$ cat config.mk
export PLATFORM = ihp-sg13g2
export DESIGN_NAME = alu_share_arbiter
export DESIGN_NICKNAME = d
export VERILOG_FILES = /design/src/rtl/alu_share_arbiter.sv
export SDC_FILE = /design/constraint.sdc
export NUM_CORES = 1
export LEC_CHECK = 0
export BUFFER_PORTS_ARGS = -buffer_cell sg13g2_buf_4
export CAP_MARGIN = 30
export CORE_UTILIZATION = 48
export DETAILED_ROUTE_END_ITERATION = 8
export PLACE_DENSITY = 0.83
export SLEW_MARGIN = 10
export SYNTH_ARGS = -nofsm -noshare
export SYNTH_HDL_FRONTEND = slang
export SYNTH_SLANG_ARGS = --single-unit
$ cat constraint.sdc
create_clock -name clk -period 1.3 [get_ports clk]
set_input_delay 0 -clock clk [delete_from_list [all_inputs] [get_ports clk]]
set_output_delay 0 -clock clk [all_outputs]
set_load 0.05 [all_outputs]
$ cat src/rtl/alu_share_arbiter.sv
// alu_share_arbiter: shares one 32-bit ALU between two requesters.
// The block grants requesters round-robin over valid/ready handshakes and
// registers the operands that drive the ALU. One cycle later it captures the
// ALU outputs into a tagged response register, with the fields cleaned up
// according to the opcode class.
module alu_share_arbiter #(
    parameter int W   = 32,
    parameter int OPW = 8
) (
    input  logic           clk,
    input  logic           rst,
    input  logic           req0_valid,
    input  logic [OPW-1:0] req0_op,
    input  logic [W-1:0]   req0_a,
    input  logic [W-1:0]   req0_b,
    output logic           req0_ready,
    input  logic           req1_valid,
    input  logic [OPW-1:0] req1_op,
    input  logic [W-1:0]   req1_a,
    input  logic [W-1:0]   req1_b,
    output logic           req1_ready,
    output logic [OPW-1:0] alu_op,
    output logic [W-1:0]   alu_in1,
    output logic [W-1:0]   alu_in2,
    input  logic [W-1:0]   alu_result,
    input  logic           alu_z,
    input  logic           alu_cout,
    input  logic           alu_of,
    output logic           rsp_valid,
    input  logic           rsp_ready,
    output logic           rsp_id,
    output logic [W-1:0]   rsp_result,
    output logic           rsp_z,
    output logic           rsp_cout,
    output logic           rsp_of,
    output logic           rsp_err
);

    typedef enum logic [1:0] {
        ST_IDLE = 2'd0,
        ST_EXEC = 2'd1,
        ST_RESP = 2'd2
    } state_t;

    // ALU opcode landmarks used by the sanitiser
    localparam logic [OPW-1:0] OP_ADD    = OPW'(8'h00);
    localparam logic [OPW-1:0] OP_SUB    = OPW'(8'h01);
    localparam logic [OPW-1:0] OP_ADDU   = OPW'(8'h08);
    localparam logic [OPW-1:0] OP_SUBU   = OPW'(8'h09);
    localparam logic [OPW-1:0] OP_CMP_LO = OPW'(8'h10);
    localparam logic [OPW-1:0] OP_CMP_HI = OPW'(8'h15);

    // Arithmetic, logic and shift ops occupy 0x00..0x09
    function automatic logic is_arith(input logic [OPW-1:0] op);
        return (op <= OP_SUBU);
    endfunction

    // Compares occupy 0x10..0x15
    function automatic logic is_cmp(input logic [OPW-1:0] op);
        return (op >= OP_CMP_LO) && (op <= OP_CMP_HI);
    endfunction

    // Carry is only meaningful for add/subtract flavours
    function automatic logic has_cout(input logic [OPW-1:0] op);
        return (op == OP_ADD) || (op == OP_SUB) || (op == OP_ADDU) || (op == OP_SUBU);
    endfunction

    // Overflow is only meaningful for signed add/subtract
    function automatic logic has_of(input logic [OPW-1:0] op);
        return (op == OP_ADD) || (op == OP_SUB);
    endfunction

    state_t         r_state;
    state_t         w_state_nxt;
    logic           r_last_grant;
    logic           r_pend_id;
    logic [OPW-1:0] r_alu_op;
    logic [W-1:0]   r_alu_in1;
    logic [W-1:0]   r_alu_in2;
    logic           r_rsp_valid;
    logic           r_rsp_id;
    logic [W-1:0]   r_rsp_result;
    logic           r_rsp_z;
    logic           r_rsp_cout;
    logic           r_rsp_of;
    logic           r_rsp_err;

    logic           w_accept;
    logic           w_grant;
    logic           w_grant_id;
    logic [OPW-1:0] w_sel_op;
    logic [W-1:0]   w_sel_a;
    logic [W-1:0]   w_sel_b;
    logic [W-1:0]   w_san_result;
    logic           w_san_z;
    logic           w_san_cout;
    logic           w_san_of;
    logic           w_san_err;

    // Accept window and round-robin grant selection; nothing is granted during reset
    always_comb begin
        w_accept   = 1'b0;
        w_grant    = 1'b0;
        w_grant_id = 1'b0;
        if (rst) begin
            w_accept = 1'b0;
        end else if (r_state == ST_IDLE) begin
            w_accept = 1'b1;
        end else if ((r_state == ST_RESP) && rsp_ready) begin
            w_accept = 1'b1;
        end else begin
            w_accept = 1'b0;
        end
        if (req0_valid && req1_valid) begin
            w_grant_id = ~r_last_grant;
        end else if (req1_valid) begin
            w_grant_id = 1'b1;
        end else begin
            w_grant_id = 1'b0;
        end
        w_grant = w_accept && (req0_valid || req1_valid);
    end

    assign req0_ready = w_grant && !w_grant_id;
    assign req1_ready = w_grant && w_grant_id;
    assign w_sel_op   = w_grant_id ? req1_op : req0_op;
    assign w_sel_a    = w_grant_id ? req1_a  : req0_a;
    assign w_sel_b    = w_grant_id ? req1_b  : req0_b;

    // Next-state logic: EXEC always lasts one cycle, RESP waits for the consumer
    always_comb begin
        w_state_nxt = r_state;
        case (r_state)
            ST_IDLE: begin
                if (w_grant) begin
                    w_state_nxt = ST_EXEC;
                end else begin
                    w_state_nxt = ST_IDLE;
                end
            end
            ST_EXEC: begin
                w_state_nxt = ST_RESP;
            end
            ST_RESP: begin
                if (w_grant) begin
                    w_state_nxt = ST_EXEC;
                end else if (rsp_ready) begin
                    w_state_nxt = ST_IDLE;
                end else begin
                    w_state_nxt = ST_RESP;
                end
            end
            default: begin
                w_state_nxt = ST_IDLE;
            end
        endcase
    end

    // Clean up the raw ALU outputs; undefined opcodes ignore the (stale) ALU entirely
    always_comb begin
        w_san_result = '0;
        w_san_z      = 1'b0;
        w_san_cout   = 1'b0;
        w_san_of     = 1'b0;
        w_san_err    = 1'b0;
        if (is_arith(r_alu_op)) begin
            w_san_result = alu_result;
            w_san_cout   = has_cout(r_alu_op) ? alu_cout : 1'b0;
            w_san_of     = has_of(r_alu_op) ? alu_of : 1'b0;
        end else if (is_cmp(r_alu_op)) begin
            w_san_z = alu_z;
        end else begin
            w_san_err = 1'b1;
        end
    end

    // FSM state register
    always_ff @(posedge clk) begin
        if (rst) begin
            r_state <= ST_IDLE;
        end else begin
            r_state <= w_state_nxt;
        end
    end

    // Round-robin memory and the id of the op currently in the ALU
    always_ff @(posedge clk) begin
        if (rst) begin
            r_last_grant <= 1'b1;
            r_pend_id    <= 1'b0;
        end else if (w_grant) begin
            r_last_grant <= w_grant_id;
            r_pend_id    <= w_grant_id;
        end
    end

    // ALU operand registers; they move only on a grant to keep the ALU inputs quiet
    always_ff @(posedge clk) begin
        if (rst) begin
            r_alu_op  <= '0;
            r_alu_in1 <= '0;
            r_alu_in2 <= '0;
        end else if (w_grant) begin
            r_alu_op  <= w_sel_op;
            r_alu_in1 <= w_sel_a;
            r_alu_in2 <= w_sel_b;
        end
    end

    // Response register: captured in EXEC, held in RESP until the consumer takes it
    always_ff @(posedge clk) begin
        if (rst) begin
            r_rsp_valid  <= 1'b0;
            r_rsp_id     <= 1'b0;
            r_rsp_result <= '0;
            r_rsp_z      <= 1'b0;
            r_rsp_cout   <= 1'b0;
            r_rsp_of     <= 1'b0;
            r_rsp_err    <= 1'b0;
        end else if (r_state == ST_EXEC) begin
            r_rsp_valid  <= 1'b1;
            r_rsp_id     <= r_pend_id;
            r_rsp_result <= w_san_result;
            r_rsp_z      <= w_san_z;
            r_rsp_cout   <= w_san_cout;
            r_rsp_of     <= w_san_of;
            r_rsp_err    <= w_san_err;
        end else if ((r_state == ST_RESP) && rsp_ready && !w_grant) begin
            r_rsp_valid <= 1'b0;
        end
    end

    assign alu_op     = r_alu_op;
    assign alu_in1    = r_alu_in1;
    assign alu_in2    = r_alu_in2;
    assign rsp_valid  = r_rsp_valid;
    assign rsp_id     = r_rsp_id;
    assign rsp_result = r_rsp_result;
    assign rsp_z      = r_rsp_z;
    assign rsp_cout   = r_rsp_cout;
    assign rsp_of     = r_rsp_of;
    assign rsp_err    = r_rsp_err;

endmodule

==> results of run 1 <==
==> tightest hold or removal path, stage by stage <==
cell,delay [ns]
buf_4,0.07
and2_1,0.10
buf_2,0.15
nand2_1,0.06
a221oi_1,0.06
==> metal layers <==
layer / up-vias / global-route usage, % / part of all wire, %
Metal1: 3450 / - / -
Metal4: 30 / 5.31 / 19
Metal5: - / 0 / 0.19
Metal2: 4329 / 52.0 / 45
Metal3: 1070 / 25.7 / 37
==> state kept, by name (all words and copies together), names as in the netlist, 2 cells and up <==
| register | flops |
|---|---|
| alu_op | 8 |
| r_state | 2 |
| alu_in1 | 32 |
| rsp_result | 32 |
| alu_in2 | 32 |
==> power groups by stage <==
stage / logic, mW / registers [mW] / clock network, mW
floorplan: 0.694 / 5.63 / 0
global placement: 1.80 / 5.23 / 0
detailed placement: 1.82 / 5.24 / 0
CTS: 2.20 / 5.21 / 5.17
global route: 2.63 / 5.26 / 5.57
finish: 2.55 / 5.25 / 5.45
==> repair_timing <==
action                                  4_1_cts  5_1_grt
hold buffers                                182        0
pin swaps                                     0        9
setup buffers                                 0        7
endpoints found under the setup margin        2       66
hold endpoints to repair                    110        0
resized for setup                             6       40
==> cell usage in the layout, fill, tap and decap left out, types with 3 or more instances in the layout <==
master / count
buf_1: 62
buf_2: 27
tiehi: 114
nor2_1: 5
dlygate4sd3_1: 182
buf_4: 299
nand3b_1: 32
buf_16: 18
a21oi_1: 108
a221oi_1: 74
inv_1: 87
nand2_1: 111
dfrbpq_1: 112
buf_8: 36
a22oi_1: 3
==> logic make-up (layout without fill, tap and decap cells) <==
kind of cell           after synthesis  in the layout  share of synthesized area, %
buffers and inverters              135            713                          11.7
flip-flops                         114            114                          53.9
other                                1            114                        0.0701
AO/OA/AOI/OAI                      187            187                          20.3
AND/OR/NAND/NOR                    166            166                          14.0
==> Yosys cell counts (3+ instances only) <==
cell type	instances
inv_1	74
dfrbpq_1	114
nor2b_1	3
buf_1	22
a22oi_1	3
nand2_1	113
a21oi_1	109
buf_4	3
buf_2	17
a221oi_1	74
buf_8	17
nor2_1	6
nand3b_1	32
==> worst paths after layout <==
kind              slack (ns)                   startpoint  depth (start not counted)                          end
setup / recovery       -0.15       alu_op[4]$_SDFFE_PP0P_                          6  rsp_result[19]$_SDFFE_PP0P_
hold / removal          0.13                   req1_valid                          5     alu_in1[19]$_SDFFE_PP0P_
setup reg to reg       -0.15       alu_op[4]$_SDFFE_PP0P_                          6  rsp_result[19]$_SDFFE_PP0P_
hold reg to reg         0.31  rsp_result[23]$_SDFFE_PP0P_                          2  rsp_result[23]$_SDFFE_PP0P_
==> metrics by stage <==
step	worst slack (ns)	power, mW	instances	area (um^2)	hold slack, ns
3_5_place_dp	0.124	7.06	1042	15400	0.176
2_1_floorplan	0.222	6.33	716	11200	0.0865
6_report	-0.146	13.3	1294	20100	0.131
3_3_place_gp	0.177	7.03	1042	15400	0.174
5_1_grt	-0.137	13.5	1294	20100	0.128
4_1_cts	0.00609	12.6	1287	19900	0.0354
==> area by class of cell <==
class | count | area, um^2 | share of cell area (%)
inverters | 75 | 412 | 2.04
clock buffers | 49 | 1500 | 7.47
flip-flops and latches | 114 | 5590 | 27.7
clock inverters | 14 | 76.2 | 0.378
multi-input cells | 353 | 3570 | 17.7
repair buffers | 575 | 8170 | 40.5
tie cells | 114 | 827 | 4.11
==> impl_metrics.env, run 1 <==
export IMPL_insertion_delay_ns=0.38
export IMPL_ys_ff_latch=114
export IMPL_setup_viol=18
export IMPL_ant_nets=0
export IMPL_antenna_found_initial=0
export IMPL_wl_metal2_um=24900
export IMPL_synth_top_area_share_pct=53.9
export IMPL_cts_tree="done"
export IMPL_seqPwrFrac_pct=39.6
export IMPL_synth_top_area_cell="dfrbpq_1"
export IMPL_synthCells=603
export IMPL_rsz0062_at_grt="yes"
export IMPL_grtUsageTotal_pct=19.8
export IMPL_synth_ff_type="dfrbpq_1"
export IMPL_wl_metal4_um=10400
export IMPL_antennaDiodeCount=0
export IMPL_taps=0
export IMPL_tightest_slew_ns=0.356
export IMPL_drc=0
export IMPL_status="complete, but fails checks"
export IMPL_final_max_slew_viol_count=0
export IMPL_yosysWarnings=1
export IMPL_drt_iter0_markers=1369
export IMPL_yosysSeqAreaShare_pct=53.9
export IMPL_row_count=38
export IMPL_clock_sinks=114
export IMPL_switchingPower_mw=3.31
export IMPL_grt_pass1_wl_um=70900
export IMPL_num_io_pins=296
export IMPL_tns_ns=-0.634
export IMPL_critPathKind="reg2reg"
export IMPL_ys_types=25
export IMPL_drt_pass1_iter_count=5
export IMPL_gp_congestion=0.619
export IMPL_fp_dieW_um=182
export IMPL_path_delay_family="simple AND/OR/NAND/NOR gates"
export IMPL_switching_share_pct=25.0
export IMPL_vias=8879
export IMPL_violations="fanout limit, setup timing"
export IMPL_power_leakage_nw=350
export IMPL_cp_required_ns=1.53
export IMPL_dieArea_um2=33100
export IMPL_min_period_ns=1.45
export IMPL_powerDensity_nw_per_um2=658
export IMPL_fin_crit_sh_pct=111
export IMPL_crit_path_top_delay_cell="dfrbpq_1"
export IMPL_start_util_pct=49.2
export IMPL_grt_max_degree=17
export IMPL_drv_fanout=1
export IMPL_wl_metal3_um=20500
export IMPL_layout_setup_ws_ns=-0.146
export IMPL_drive_above_1_share_pct=30.2
export IMPL_min_path_type="in2reg"
export IMPL_cp_start_kind="flop"
export IMPL_grt_pass1_vias=8200
export IMPL_cts_made_buffers=49
export IMPL_htreeDepth=5
export IMPL_p_int_mw=9.94
export IMPL_final_core_util_pct=95.8
export IMPL_cp_slowest_stage_delay_ns=0.25
export IMPL_clock_skew_ns=0.0157
export IMPL_comb_power_share_pct=19.3
export IMPL_clk_path_buf_depth=3
export IMPL_dp_hpwl_um=24600
export IMPL_vias_per_cell=6.86
export IMPL_arrival_ns=1.67
export IMPL_peakVddDrop_uv=17600
export IMPL_final_hold_violation_count=0
export IMPL_die_h_um=182
export IMPL_finalWirelength_um=55900
export IMPL_worst_path_buf_inv=2
export IMPL_maxCapViolations=0
export IMPL_routedWlPerCell_um=43.2
export IMPL_yosys_top_cells_area="dfrbpq_1 54%, a221oi_1 10%, a21oi_1 9.5%"
export IMPL_clk_transition_reported_paths_ns=0.03
export IMPL_crit_chain="nor4_2, a22oi_1, buf_2, buf_1, nand3b_1, a21oi_1"
export IMPL_end_kind="flop"
export IMPL_clkPwrFrac_pct=41.1
export IMPL_relSlewSlack_pct=85.8
export IMPL_final_net_count=1466
export IMPL_postSynthAreaPerCell_um2=17.2
export IMPL_fillers=315
export IMPL_cp_max_fo=8
export IMPL_synthToLayoutAreaGrowth_pct=94.5
export IMPL_numPortBuffers=295
export IMPL_coreArea_um2=21000
export IMPL_root_buffer="buf_8"
export IMPL_gr_total_overflow=0
export IMPL_max_freq_ghz=0.692
export IMPL_syn_cell_area_um2=10400
Power figures use the tool's default switching activity.
==> run 2: changes to the inputs <==
- CORE_ASPECT_RATIO: not set -> 1.5
==> impl_metrics.env, run 2 <==
export IMPL_cts_made_buffers=49
export IMPL_htreeDepth=5
export IMPL_syn_cell_area_um2=10400
export IMPL_worst_endpoint="req0_ready"
export IMPL_synth_ff_type="dfrbpq_1"
export IMPL_netlist_top_cells_count="114 x dfrbpq_1, 113 x nand2_1, 109 x a21oi_1"
export IMPL_start_util_pct=48.8
export IMPL_stop_stage="global routing"
export IMPL_ys_ff_latch=114
export IMPL_row_count=47
export IMPL_yosysMostFrequentCell="dfrbpq_1"
export IMPL_clk_path_buf_depth=3
export IMPL_antenna_found_initial=0
export IMPL_gp_congestion=0.589
export IMPL_synthCells=603
export IMPL_worstEpCategory="output port"
export IMPL_synth_top_area_share_pct=53.9
export IMPL_num_io_pins=296
export IMPL_clock_sinks=114
export IMPL_yosysWarnings=1
export IMPL_numPortBuffers=295
export IMPL_fp_dieW_um=155
export IMPL_status="aborted with a tool error"
export IMPL_root_buffer="buf_8"
export IMPL_yosys_top_cells_area="dfrbpq_1 54%, a221oi_1 10%, a21oi_1 9.5%"
export IMPL_postSynthAreaPerCell_um2=17.2
export IMPL_ys_types=25
export IMPL_grt_max_degree=17
export IMPL_die_h_um=215
export IMPL_yosysSeqAreaShare_pct=53.9
export IMPL_dp_hpwl_um=24400
export IMPL_error_line="[ERROR DPL-0033] detailed placement checks failed during check placement."
export IMPL_pre_cts_ws_ns=0.0777
export IMPL_synth_top_area_cell="dfrbpq_1"
export IMPL_dp_cells=1050
==> run 2: timing repair <==
action / in CTS
setup buffers: 5
hold buffers: 183
cloned: 0
pin swaps: 2
endpoints found under the hold margin: 109
gates resized for setup: 16
setup endpoints to repair: 2
==> run 2: through the flow <==
| step | utilization, % | area (um^2) | hold WS (ns) |
|---|---|---|---|
| after detailed placement | 72.8 | 15400 | 0.173 |
| after floorplan | - | 11200 | 0.0865 |
| after CTS | 94.8 | 20100 | 0.00225 |
| after global placement | 72.8 | 15400 | 0.173 |
==> run 2: kinds of logic after synthesis <==
group | Yosys count | share of synthesized area [%]
buf+inv | 135 | 11.7
simple gates | 166 | 14.0
other cells | 1 | 0.0701
flops | 114 | 53.9
compound gates | 187 | 20.3
==> run 3: changes to the inputs <==
- CORE_ASPECT_RATIO: 1.5 -> not set
- CORE_UTILIZATION: 48 -> 34
- PLACE_DENSITY: 0.83 -> not set
- PLACE_DENSITY_LB_ADDON: not set -> 0.15
==> impl_metrics.env, run 3 (synthesis results as in run 1) <==
export IMPL_status="complete, but fails checks"
export IMPL_violations="fanout limit"
export IMPL_dieArea_um2=43900
export IMPL_maxCapViolations=0
export IMPL_min_path_type="in2reg"
export IMPL_hold_depth=5
export IMPL_layout_common_cells="300 x buf_4, 184 x dlygate4sd3_1, 114 x tiehi"
export IMPL_tightest_slew_ns=0.239
export IMPL_p_total_mw=12.6
export IMPL_grt_pass1_wl_um=52600
export IMPL_final_area_um2=20200
export IMPL_startpoint="r_state[1]$_SDFF_PP0_"
export IMPL_fin_crit_sh_pct=99.2
export IMPL_relSlewSlack_pct=90.5
export IMPL_insertion_delay_ns=0.37
export IMPL_worst_r2r_setup_slack_ns=0.01
export IMPL_cp_start_kind="flop"
export IMPL_cp_max_fo=3
export IMPL_grt_max_degree=17
export IMPL_ant_nets=0
export IMPL_dp_hpwl_um=24800
export IMPL_final_common_cell="buf_4"
export IMPL_coreArea_um2=29600
export IMPL_metal3_usage_pct=15.7
export IMPL_cts_tree="done"
export IMPL_tns_ns=0
export IMPL_numPortBuffers=295
export IMPL_hp_start="req1_valid"
export IMPL_metal4_usage_pct=0.570
export IMPL_vias_per_cell=5.23
export IMPL_cts_made_buffers=49
export IMPL_top_usage_layer="Metal2"
export IMPL_arrival_ns=1.29
export IMPL_max_freq_ghz=0.775
export IMPL_peakVddDrop_uv=10700
export IMPL_dp_cells=1044
export IMPL_dpl_cell_area_um2=15400
export IMPL_rsz0062_at_grt="yes"
export IMPL_final_net_count=1472
export IMPL_drt_iter0_markers=335
export IMPL_use_metal2_pct=27.2
export IMPL_clk_path_buf_depth=3
export IMPL_synthToLayoutAreaGrowth_pct=95.1
export IMPL_die_h_um=210
export IMPL_drv_fanout=1
export IMPL_clk_transition_reported_paths_ns=0.02
export IMPL_row_count=45
export IMPL_gr_total_overflow=0
export IMPL_num_io_pins=296
export IMPL_power_leakage_nw=810
export IMPL_vias=6801
export IMPL_gp_congestion=0.586
export IMPL_grt_pass1_vias=7166
export IMPL_fillers=1359
export IMPL_final_seq_area_um2=5590
export IMPL_critPathKind="reg2out"
export IMPL_drc=0
export IMPL_clock_sinks=114
export IMPL_grtUsageTotal_pct=10.5
export IMPL_finalNonFillerCells=1300
export IMPL_routedWlPerCell_um=27.3
export IMPL_reg2reg_depth=7
export IMPL_rr_endpoint="alu_in2[20]$_SDFFE_PP0P_"
export IMPL_setup_viol=0
export IMPL_powerDensity_nw_per_um2=624
export IMPL_multiInputGateArea_um2=3560
export IMPL_antennaDiodeCount=0
export IMPL_htreeDepth=5
export IMPL_drive_above_1_share_pct=29.6
export IMPL_clock_skew_ns=0.00604
export IMPL_r2r_start="r_state[1]$_SDFF_PP0_"
export IMPL_final_hold_violation_count=0
export IMPL_fp_dieW_um=210
export IMPL_min_period_ns=1.29
export IMPL_final_max_slew_viol_count=0
export IMPL_start_util_pct=34.9
export IMPL_whs_endpoint="alu_in2[26]$_SDFFE_PP0P_"
export IMPL_drt_pass1_iter_count=4
export IMPL_taps=0
export IMPL_antenna_found_initial=0
export IMPL_end_kind="primary output"
export IMPL_root_buffer="buf_8"
export IMPL_cp_required_ns=1.30
export IMPL_finalWirelength_um=35500
-- run 3: worst max path at each step --
stage / end
3_3_place_gp: alu_in2[1]$_SDFFE_PP0P_
5_1_grt: req1_ready
4_1_cts: req0_ready
2_1_floorplan: rsp_result[17]$_SDFFE_PP0P_
3_5_place_dp: alu_in1[18]$_SDFFE_PP0P_
6_report: req1_ready
-- run 3: critical path, cell delays in order, from the launching register on --
cell      delay, ns
dfrbpq_2       0.18
nor2b_1        0.07
or4_1          0.29
buf_8          0.11
buf_8          0.07
inv_4          0.02
nand2_2        0.05
inv_2          0.04
buf_8          0.08
-- run 3: report_power, final --
group          internal (mW)  switching (mW)
registers               5.10           0.110
logic                   1.16            1.13
clock network           3.67            1.44
total                   9.93            2.68
-- run 3: layout make-up --
type	count	area share (%)
multi-input cells	353	17.6
clock buffers	49	7.45
tie cells	114	4.10
repair buffers	581	40.7
inverters	75	2.06
clock inverters	14	0.377
flip-flops and latches	114	27.7
-- run 3: through the flow --
step,hold slack [ns],worst slack [ns],utilization (%)
after floorplan,0.0865,0.222,-
after global placement,0.179,0.120,52.1
after detailed placement,0.180,0.0509,52.1
after CTS,0.00260,-0.0131,67.7
after global routing,0.0509,-0.0881,68.2
final,0.0404,0.0103,68.2
-- run 3: per-layer routing --
layer / share of wire (%) / routed length (um) / vias up
Metal1: - / - / 3461
Metal2: 54 / 19100 / 3166
Metal3: 43 / 15100 / 174
Metal4: 3.5 / 1240 / 0
Metal5: 0 / 0 / -
-- run 3: repair_timing --
item                                   4_1_cts  5_1_grt
setup buffers                                2        7
pin swaps                                    1        6
setup endpoints to repair                    2       25
hold buffers                               183        1
gates resized for setup                     12       15
endpoints found under the hold margin      111        1
==> run 4: changes to the inputs <==
- CORE_ASPECT_RATIO: not set -> 1.1
==> impl_metrics.env, run 4 (synthesis results as in run 1) <==
export IMPL_status="complete, but fails checks"
export IMPL_violations="fanout limit"
export IMPL_max_freq_ghz=0.818
export IMPL_drv_fanout=1
export IMPL_rsz0062_at_grt="yes"
export IMPL_drt_iter0_markers=328
export IMPL_gp_congestion=0.586
export IMPL_gr_total_overflow=0
export IMPL_hold_depth=5
export IMPL_end_kind="primary output"
export IMPL_peakVddDrop_uv=19400
export IMPL_powerDensity_nw_per_um2=627
export IMPL_final_common_cell="buf_4"
export IMPL_dp_hpwl_um=24500
export IMPL_min_path_type="in2reg"
export IMPL_die_h_um=218
export IMPL_dieArea_um2=43900
export IMPL_final_net_count=1459
export IMPL_coreArea_um2=30100
export IMPL_vias_per_cell=5.20
export IMPL_crit_path_top_delay_cell="or4_1"
export IMPL_tightest_slew_ns=0.235
export IMPL_fin_crit_sh_pct=94.0
export IMPL_crit_chain="nor2b_1, or4_1, buf_4, inv_2, nand2_2, inv_1, buf_4"
export IMPL_final_hold_violation_count=0
export IMPL_maxCapViolations=0
export IMPL_synthToLayoutAreaGrowth_pct=94.0
export IMPL_numPortBuffers=295
export IMPL_clock_skew_ns=0.00490
export IMPL_drive_above_1_share_pct=29.1
export IMPL_arrival_ns=1.22
export IMPL_cp_start_kind="flop"
export IMPL_cts_tree="done"
export IMPL_cp_max_fo=8
export IMPL_final_core_util_pct=66.7
export IMPL_finalWirelength_um=34400
export IMPL_fp_dieW_um=201
export IMPL_taps=0
export IMPL_grt_pass1_wl_um=51900
export IMPL_grtUsageTotal_pct=10.5
export IMPL_clk_transition_reported_paths_ns=0.02
export IMPL_tns_ns=0
export IMPL_critPathKind="reg2out"
export IMPL_grt_pass1_vias=7210
export IMPL_htreeDepth=5
export IMPL_cp_slowest_stage_delay_ns=0.21
export IMPL_power_leakage_nw=846
export IMPL_cp_required_ns=1.30
export IMPL_dpl_cell_area_um2=15500
export IMPL_ant_nets=0
export IMPL_cpMostUsedCell="buf_4"
export IMPL_layout_setup_ws_ns=0.0779
export IMPL_root_buffer="buf_8"
export IMPL_layout_common_cells="299 x buf_4, 182 x dlygate4sd3_1, 114 x dfrbpq_1, 114 x tiehi, 112 x nand2_1"
export IMPL_relSlewSlack_pct=90.6
export IMPL_antenna_found_initial=0
export IMPL_drc=0
export IMPL_insertion_delay_ns=0.37
export IMPL_antennaDiodeCount=0
export IMPL_grt_max_degree=17
export IMPL_start_util_pct=34.4
export IMPL_reg2reg_depth=7
export IMPL_pre_cts_ws_ns=0.0994
export IMPL_num_io_pins=296
export IMPL_drt_pass1_iter_count=4
export IMPL_min_period_ns=1.22
export IMPL_fillers=1406
export IMPL_routedWlPerCell_um=26.8
export IMPL_final_area_um2=20100
export IMPL_cts_made_buffers=49
export IMPL_setup_viol=0
export IMPL_vias=6687
export IMPL_row_count=48
export IMPL_clock_sinks=114
export IMPL_final_max_slew_viol_count=0
export IMPL_clk_path_buf_depth=3
run 4: changes by cell type in the layout (fill, tap and decap cells not counted), moves of 2 or more:
| cell | delta |
|---|---|
| buf_8 | +2 |
| dlygate4sd3_1 | -2 |
| buf_2 | -8 |
| buf_1 | -4 |
run 4: per-stage QoR:
| step | power, mW | hold WS, ns | instances |
|---|---|---|---|
| final | 12.6 | 0.0267 | 1287 |
| after global placement | 7.09 | 0.177 | 1042 |
| after global routing | 13.0 | 0.0313 | 1287 |
| after floorplan | 6.33 | 0.0865 | 716 |
| after detailed placement | 7.10 | 0.180 | 1042 |
| after CTS | 12.6 | 0.0280 | 1287 |
run 4: report_power, final:
group	internal [mW]	total, mW	switching, mW
clock	3.67	5.13	1.46
combinational	1.15	2.25	1.11
sequential	5.10	5.21	0.109
run 4: layer usage:
metal,global-route usage (%),up-vias,routed length [um]
Metal1,-,3441,-
Metal2,26.4,3098,18000
Metal3,15.7,148,14900
Metal4,0.782,0,1470
Metal5,0,-,0
run 4: final timing paths:
kind | start | endpoint | slack [ns]
min | req1_valid | r_last_grant$_SDFFE_PP1P_ | 0.03
max | r_state[1]$_SDFF_PP0_ | req1_ready | 0.08
min reg2reg | rsp_result[22]$_SDFFE_PP0P_ | rsp_result[22]$_SDFFE_PP0P_ | 0.30
max reg2reg | r_state[1]$_SDFF_PP0_ | alu_in2[13]$_SDFFE_PP0P_ | 0.12
run 4: timing repair:
item                                    4_1_cts  5_1_grt
hold buffers                                182        0
setup buffers                                 0        0
gates resized for setup                       0        8
endpoints found under the setup margin        0        7
endpoints found under the hold margin       112        0
run 4: worst max-delay path, delay by kind of cell (launching register included):
kind	cells	cell delay (ns)
simple gates	3	0.35
buf+inv	4	0.33
flops	1	0.19
run 4: layout make-up:
type	instances	area [um^2]	area share [%]
Clock buffer	49	1500	7.49
Inverter	75	410	2.04
Sequential cell	114	5580	27.8
Multi-Input combinational cell	353	3560	17.7
Timing Repair Buffer	568	8130	40.5
Clock inverter	14	76.2	0.379
Tie cell	114	827	4.12
